--- src/rtl/mips_div_unit.sv ---
// mips_div_unit: multi-cycle restoring divider for MIPS DIV/DIVU.
// One quotient bit per cycle through a single WIDTH-bit subtractor.
// Quotient goes to LO, remainder to HI, both held until the next done.
//
// Handshake: start is sampled only on an edge where busy=0, and is
// ignored while busy=1. done is a one-cycle pulse. On that pulse and
// afterwards, quotient/remainder/div_by_zero hold the last result.
// busy is already low in the done cycle, so a new start can be issued
// in the done cycle itself (back-to-back operation).
module mips_div_unit #(
  parameter int WIDTH = 32
) (
  input  logic             clk,
  input  logic             rst_n,
  input  logic             start,
  input  logic             is_signed,
  input  logic [WIDTH-1:0] dividend,
  input  logic [WIDTH-1:0] divisor,
  output logic             busy,
  output logic             done,
  output logic [WIDTH-1:0] quotient,
  output logic [WIDTH-1:0] remainder,
  output logic             div_by_zero
);

  localparam int CW = $clog2(WIDTH + 1);
  localparam logic [CW-1:0] CNT_INIT = CW'(WIDTH);
  localparam logic [CW-1:0] CNT_ONE  = CW'(1);

  typedef enum logic [1:0] {
    S_IDLE = 2'd0,
    S_CALC = 2'd1,
    S_FIX  = 2'd2,
    S_ZERO = 2'd3
  } state_t;

  state_t           state_q, state_d;
  logic [CW-1:0]    cnt_q, cnt_d;
  logic [WIDTH-1:0] rem_q, rem_d;     // partial remainder (magnitude)
  logic [WIDTH-1:0] dvd_q, dvd_d;     // dividend shifting out, quotient shifting in
  logic [WIDTH-1:0] dsr_q, dsr_d;     // divisor magnitude
  logic             neg_quo_q, neg_quo_d;
  logic             neg_rem_q, neg_rem_d;
  logic [WIDTH-1:0] quo_out_q, quo_out_d;
  logic [WIDTH-1:0] rem_out_q, rem_out_d;
  logic             dbz_q, dbz_d;
  logic             done_q, done_d;

  // Shift/subtract step of one iteration.
  logic [WIDTH:0]   shifted;
  logic [WIDTH-1:0] diff;
  logic             borrow;
  logic             accept;

  // Magnitude of a value when it is treated as signed; raw otherwise.
  // The most negative value maps to itself, which still reads correctly
  // as an unsigned magnitude.
  function automatic logic [WIDTH-1:0] magnitude(input logic [WIDTH-1:0] v,
                                                 input logic             sgn);
    return (sgn && v[WIDTH-1]) ? (~v + 1'b1) : v;
  endfunction

  // Restoring step: the bit shifted out of rem is kept in shifted[WIDTH],
  // so divisors above 2^(WIDTH-1) still divide correctly. If that bit is
  // set, the shifted value exceeds any divisor. When the subtraction is
  // accepted the true difference fits WIDTH bits, so modulo-2^WIDTH is exact.
  always_comb begin
    shifted          = {rem_q, dvd_q[WIDTH-1]};
    {borrow, diff}   = {1'b0, shifted[WIDTH-1:0]} - {1'b0, dsr_q};
    accept           = shifted[WIDTH] | ~borrow;
  end

  // Next-state and datapath control.
  always_comb begin
    state_d   = state_q;
    cnt_d     = cnt_q;
    rem_d     = rem_q;
    dvd_d     = dvd_q;
    dsr_d     = dsr_q;
    neg_quo_d = neg_quo_q;
    neg_rem_d = neg_rem_q;
    quo_out_d = quo_out_q;
    rem_out_d = rem_out_q;
    dbz_d     = dbz_q;
    done_d    = 1'b0;

    case (state_q)
      S_IDLE: begin
        if (start) begin
          neg_quo_d = is_signed & (dividend[WIDTH-1] ^ divisor[WIDTH-1]);
          neg_rem_d = is_signed & dividend[WIDTH-1];
          rem_d     = '0;
          dsr_d     = magnitude(divisor, is_signed);
          cnt_d     = CNT_INIT;
          if (divisor == '0) begin
            // Zero path reports the raw dividend as the remainder.
            dvd_d   = dividend;
            state_d = S_ZERO;
          end else begin
            dvd_d   = magnitude(dividend, is_signed);
            state_d = S_CALC;
          end
        end
      end

      S_CALC: begin
        rem_d = accept ? diff : shifted[WIDTH-1:0];
        dvd_d = {dvd_q[WIDTH-2:0], accept};
        cnt_d = cnt_q - CNT_ONE;
        if (cnt_q == CNT_ONE) begin
          state_d = S_FIX;
        end
      end

      S_FIX: begin
        quo_out_d = neg_quo_q ? (~dvd_q + 1'b1) : dvd_q;
        rem_out_d = neg_rem_q ? (~rem_q + 1'b1) : rem_q;
        dbz_d     = 1'b0;
        done_d    = 1'b1;
        state_d   = S_IDLE;
      end

      S_ZERO: begin
        quo_out_d = '1;
        rem_out_d = dvd_q;
        dbz_d     = 1'b1;
        done_d    = 1'b1;
        state_d   = S_IDLE;
      end

      default: begin
        state_d = S_IDLE;
      end
    endcase
  end

  // State and datapath registers; reset aborts any operation in flight.
  always_ff @(posedge clk or negedge rst_n) begin
    if (!rst_n) begin
      state_q   <= S_IDLE;
      cnt_q     <= '0;
      rem_q     <= '0;
      dvd_q     <= '0;
      dsr_q     <= '0;
      neg_quo_q <= 1'b0;
      neg_rem_q <= 1'b0;
      quo_out_q <= '0;
      rem_out_q <= '0;
      dbz_q     <= 1'b0;
      done_q    <= 1'b0;
    end else begin
      state_q   <= state_d;
      cnt_q     <= cnt_d;
      rem_q     <= rem_d;
      dvd_q     <= dvd_d;
      dsr_q     <= dsr_d;
      neg_quo_q <= neg_quo_d;
      neg_rem_q <= neg_rem_d;
      quo_out_q <= quo_out_d;
      rem_out_q <= rem_out_d;
      dbz_q     <= dbz_d;
      done_q    <= done_d;
    end
  end

  // Output mapping.
  always_comb begin
    busy        = (state_q != S_IDLE);
    done        = done_q;
    quotient    = quo_out_q;
    remainder   = rem_out_q;
    div_by_zero = dbz_q;
  end

endmodule

--- config.mk ---
export PLATFORM = asap7
export DESIGN_NAME = mips_div_unit
export DESIGN_NICKNAME = d
export VERILOG_FILES = /design/src/rtl/mips_div_unit.sv
export SDC_FILE = /design/constraint.sdc
export NUM_CORES = 1
export LEC_CHECK = 0
export BUFFER_PORTS_ARGS = -buffer_cell BUFx2_ASAP7_75t_R
export CORE_MARGIN = 1
export CORE_UTILIZATION = 32
export CORNER = WC
export CTS_CLUSTER_SIZE = 20
export DETAILED_ROUTE_END_ITERATION = 10
export PLACE_DENSITY = 0.61
export SLEW_MARGIN = 25
export SYNTH_ARGS = -nofsm -noshare
export SYNTH_HDL_FRONTEND = slang
export SYNTH_SLANG_ARGS = --single-unit
--- constraint.sdc ---
# times in ps, capacitances in fF
create_clock -name clk -period 835 [get_ports clk]
set_input_delay 41.75 -clock clk [delete_from_list [all_inputs] [get_ports clk]]
set_output_delay 41.75 -clock clk [all_outputs]
set_load 5 [all_outputs]
==> impl_metrics.ini, run 1 <==
[clock_tree]
ctsRootBufferMaster = BUFx8
numCtsBuffers = 17
htree_levels = 4
worstSkewPairLatency_ps = 123
ctsHoldBuffers = 63
cts.clk_slew.worst_paths_ps = 22
cts_tree = done
postCtsSetupBuffers = 0
clock-sinks = 172
cts_max_path_buffers = 2

[route]
first_pass_iters = 6
vias = 14600
drc_errors = 0
routed_via_density = 7.48
dr_wl_m3_um = 2380
drtIter0Drc = 373
wl_m2_um = 1790
wl_um = 4760
wl_m4_um = 438
wl_per_cell_um = 2.44
antenna_left = 0
maxUsedRoutingLayer = M5

[finish]
area_growth_pct = 17.9
diodes = 0
nets = 1824
layout-drive-gt1-share = 0.424

[sta]
setup_violations = 0
slew_headroom = 0.276
fin_tns_setup_ps = 0
final.setup_skew_ps = 11.9
holdWs_ps = 6.34
slew_violations = 0
rsz0062_at_grt = false
max_freq_ghz = 1.33
final.period_utilization = 0.902
final-hold-violation-count = 0
fin_crit_ps = 753
worstMarginPinSlew_ps = 232

[floorplanning]
dieWidth_um = 26.5
fp-row-count = 90
fp.dieArea_um2 = 703
initial_core_util = 0.324
die_h_um = 26.5
coreArea_um2 = 594
io-pin-count = 135

[logic_synthesis]
seq_area_frac_synth = 0.339
synth_top_cell_area_share = 0.339
ys_types = 38
yosysTopAreaCell = DFFASRHQNx1
ys_seq_elements = 172
synth_area_leaders = DFFASRHQNx1 (34%), XNOR2x2 (13%), AO21x1 (5.5%)
netlist_area_um2 = 192
synthFlopType = DFFASRHQNx1
synth_cells = 1419
ys_top_cells_by_count = DFFASRHQNx1 (172), XNOR2x2 (158), INVx1 (146)
synthArstFlopShare = 1.00
avgSynthCellArea_um2 = 0.136
yosysMostFrequentCell = DFFASRHQNx1
synth_warnings = 1

[place]
gp_routability_congestion = 0.591
dp_hpwl_um = 3620
io_buffers = 134

[worst_setup_path]
start_kind = flop
cp_data_arrival_time_ps = 839
reg2reg_slack_ps = 82
rr_startpoint = dsr_q[0]
path_max_fanout = 21
r2r_end = rem_q[13]
crit_path_start = dsr_q[0]
ff2ff_path_depth = 13
critical_path_class = flop to flop
cp.required_ps = 921
critPathCaptureType = flop

[global_route]
grt_pass1_wl_um = 7260
overflow = 0
grt_pass1_vias = 13200
grt_start_max_net_pins = 80
grtUsageTotal = 0.0818

[hold_path]
whs_path_depth = 4
min_from = dividend[30]
holdPathEnd = dvd_q[30]
hold_path.class = input pin to flop

[power_and_ir_drop]
p_leak_nw = 3110
total_power_mw = 0.374
cellPowerDensity_mw_per_mm2 = 1650
irDropWorstVdd_v = 0.00135

[outcome]
status = completed

[run]
drv_cap = 0
[sequential cells by signal, indices dropped and copies added (netlist names)]
signal / count
neg_quo_q: 1
cnt_q: 6
remainder: 32
neg_rem_q: 1
done: 1
state_q: 2
rem_q: 32
dvd_q: 32
div_by_zero: 1
dsr_q: 32
quotient: 32
[placed cells by master (no fill, tap or decap), types with 6 or more instances in the layout]
| master | synthesis | routed |
|---|---|---|
| BUFx2 | 104 | 226 |
| DFFASRHQNx1 | 172 | 172 |
| TIEHIx1 | 1 | 172 |
| XNOR2x2 | 158 | 158 |
| INVx1 | 146 | 144 |
| AO21x1 | 121 | 121 |
| OA21x2 | 87 | 87 |
| AND3x1 | 81 | 81 |
| AND2x2 | 72 | 72 |
| NAND2x1 | 65 | 65 |
| OR2x2 | 50 | 50 |
| OR3x1 | 44 | 44 |
| AOI21x1 | 39 | 39 |
| OA211x2 | 37 | 37 |
| AO32x1 | 33 | 33 |
| AOI22x1 | 28 | 28 |
| AO221x1 | 27 | 27 |
| XOR2x2 | 25 | 25 |
| OAI21x1 | 24 | 24 |
| MAJx2 | 22 | 22 |
| BUFx16f | 0 | 18 |
| AND4x1 | 15 | 15 |
| NOR2x1 | 15 | 15 |
| AO22x1 | 11 | 11 |
| OR4x1 | 7 | 7 |
| BUFx6f | 0 | 7 |
| AOI211x1 | 6 | 6 |
[kinds of logic after synthesis]
kind of cell    count (synthesis)  synth area share
compound gates                424             0.248
xor+xnor                      185             0.154
buf+inv                       251            0.0730
flops                         172             0.339
simple gates                  363             0.169
fa+ha+maj                      23            0.0161
other cells                     1          0.000227
[final cells by class]
cell class	instances	area (um2)
timing repair buffer	251	21.1
inverter	146	6.43
fill	2869	368
tap	180	5.25
clock buffer	18	5.48
sequential	172	65.2
clock inverter	14	2.78
tie	172	7.52
multi-input combinational	995	113
[power breakdown]
part           internal, mW  switching [mW]
clock                 0.120          0.0936
combinational        0.0183          0.0187
sequential            0.121               0
total                 0.259           0.112
[worst max-delay path by stage]
stage	to	slack, ps	cells past startpoint
after detailed placement	dvd_q[28]	36	11
after global routing	rem_q[13]	56	13
after CTS	rem_q[13]	88	13
after global placement	dvd_q[28]	40	11
after floorplan	dvd_q[28]	84	10
final	rem_q[13]	82	13
[routing by layer]
metal | global-route usage | up-vias
M7 | 0 | -
M6 | 0 | 0
M5 | 0.0217 | 0
M4 | 0.0249 | 122
M3 | 0.167 | 864
M2 | 0.185 | 8202
M1 | - | 5383
[metrics by stage]
stage                util  worst slack [ps]  instances  instance area [um2]
floorplan               -              83.7       1590                  200
global placement    0.354              39.7       1835                  210
detailed placement  0.355              36.2       1839                  211
CTS                 0.377              87.6       1934                  224
global route        0.382              55.5       1948                  227
finish              0.382              81.9       1948                  227
[critical path, cell delays in order, from the launching register on]
cell and delay (ps):
DFFASRHQNx1 93, INVx1 34, NAND2x1 30, FAx1 42
INVx1 27, MAJx2 39, MAJx2 41, AO21x1 42
AO21x1 47, AO21x1 41, AO21x1 38, BUFx3 59
AND3x1 111, AO221x1 68
No activity file was read; power rests on OpenSTA's default activity.
==> inputs of run 2 (changes only) <==
- CORE_UTILIZATION: 32 -> 45
- PLACE_DENSITY: 0.61 -> 0.76
==> run 2 against run 1 <==
Clock power fell by 25%. Clock skew shrank 2.8 ps. Sequential power about the same. Fmax down 1.4%. Via count grew 0.80%. Global-route usage up 2.2 points. Non-clock buffer count up 7. Count of clock-buffer cells in the layout grew 3. Power down 14%. Setup slack lost 11 ps. Critical path depth rose by 1. Core utilization grew 14 points.
==> impl_metrics.ini, run 2 (synthesis results as in run 1) <==
[outcome]
status = completed

[floorplanning]
io-pin-count = 135
fp.dieArea_um2 = 514
fp-row-count = 76
dieWidth_um = 22.7
coreArea_um2 = 423
initial_core_util = 0.455
die_h_um = 22.7

[hold_path]
hold_path.class = input pin to flop
whs_path_depth = 5

[route]
drc_errors = 0
wl_m4_um = 477
first_pass_iters = 4
dr_wl_m3_um = 2230
routed_via_density = 7.62
vias = 14700
antenna_left = 0
wl_um = 4420
drtIter0Drc = 421
wl_per_cell_um = 2.29
maxUsedRoutingLayer = M5
wl_m2_um = 1560

[sta]
fin_tns_setup_ps = 0
slew_headroom = 0.308
final.setup_skew_ps = 9.07
setup_violations = 0
holdWs_ps = 5.24
rsz0062_at_grt = false
slew_violations = 0
fin_crit_ps = 764
worst_slack_ps = 71.2
max_freq_ghz = 1.31
final-hold-violation-count = 0
final.period_utilization = 0.915
worstMarginPinSlew_ps = 221

[finish]
area_growth_pct = 15.5
nets = 1831
diodes = 0
final_cell_mix = BUFx2 (239), DFFASRHQNx1 (172), TIEHIx1 (172)
final_common_cell = BUFx2
layout-drive-gt1-share = 0.426
final_util = 0.525

[clock_tree]
postCtsSetupBuffers = 0
cts_max_path_buffers = 2
cts_tree = done
numCtsBuffers = 17
htree_levels = 4
cts.clk_slew.worst_paths_ps = 28
ctsRootBufferMaster = BUFx4
clock-sinks = 172
ctsHoldBuffers = 81
worstSkewPairLatency_ps = 130

[power_and_ir_drop]
pwr-share-seq = 0.376
p_int_mw = 0.223
swShare = 0.294
combPwrFrac = 0.125
power.switching_mw = 0.0941
cellPowerDensity_mw_per_mm2 = 1440
total_power_mw = 0.320
p_leak_nw = 3020
clock_power_share = 0.499
irDropWorstVdd_v = 0.000930

[worst_setup_path]
critical_path_class = flop to flop
path_depth = 14
cp_data_arrival_time_ps = 861
critPathCaptureType = flop
crit_family = compound AO/OA/AOI/OAI gates
max_stage_delay_ps = 99
start_kind = flop
cp.required_ps = 932
cp_common_cell = AO21x1
crit_slowest_cell = DFFASRHQNx1
ff2ff_path_depth = 14
path_buf_inv = 3
path_max_fanout = 23
crit_chain = INVx1, NAND2x1, FAx1, INVx1, MAJx2, MAJx2, AO21x1, AO21x1, AO21x1, AO21x1, NAND2x1, BUFx3, OA211x2, AO21x1
reg2reg_slack_ps = 71

[global_route]
overflow = 0
grt_start_max_net_pins = 64
grt_pass1_vias = 13300
grtUsageTotal = 0.104
grt_pass1_wl_um = 6860

[place]
io_buffers = 134
dp_hpwl_um = 3310
gp_routability_congestion = 0.584
pre_cts_ws_ps = 29.6

[run]
drv_cap = 0
## run 2: tightest hold or removal path, cell delays in order
cell and delay (ps):
BUFx2 19, BUFx2 28, XNOR2x2 32, AO21x1 26
OAI21x1 11
## run 2: power groups by stage
stage                     Combinational, mW  Clock, mW  Sequential (mW)
after floorplan                      0.0212          0            0.124
after global placement               0.0333          0            0.124
after detailed placement             0.0336          0            0.124
after CTS                            0.0387      0.161            0.121
after global routing                 0.0422      0.167            0.121
final                                0.0400      0.160            0.121
## run 2: per-stage QoR
| step | area (um2) | instances |
|---|---|---|
| floorplan | 200 | 1590 |
| global placement | 209 | 1798 |
| detailed placement | 209 | 1800 |
| CTS | 220 | 1913 |
| global route | 222 | 1927 |
| finish | 222 | 1927 |
## run 2: worst paths after layout
path,from,endpoint
max,dsr_q[0],rem_q[5]
min,dividend[19],dvd_q[19]
max reg2reg,dsr_q[0],rem_q[5]
min reg2reg,remainder[18],remainder[18]
max in group asynchronous,rst_n,dsr_q[12]
min in group asynchronous,rst_n,dvd_q[0]
## run 2: final cells by class
cell class | count | area (um2)
clock buffer | 21 | 4.05
clock inverter | 11 | 1.01
fill | 2179 | 201
inverter | 146 | 6.43
multi-input combinational | 995 | 113
sequential | 172 | 65.2
tap | 152 | 4.43
tie | 172 | 7.52
timing repair buffer | 258 | 20.6
## run 2: routing by layer
layer / track usage / up-vias
M1: - / 5398
M2: 0.242 / 8204
M3: 0.217 / 953
M4: 0.0197 / 132
M5: 0.0263 / 0
M6: 0 / 0
M7: 0 / -
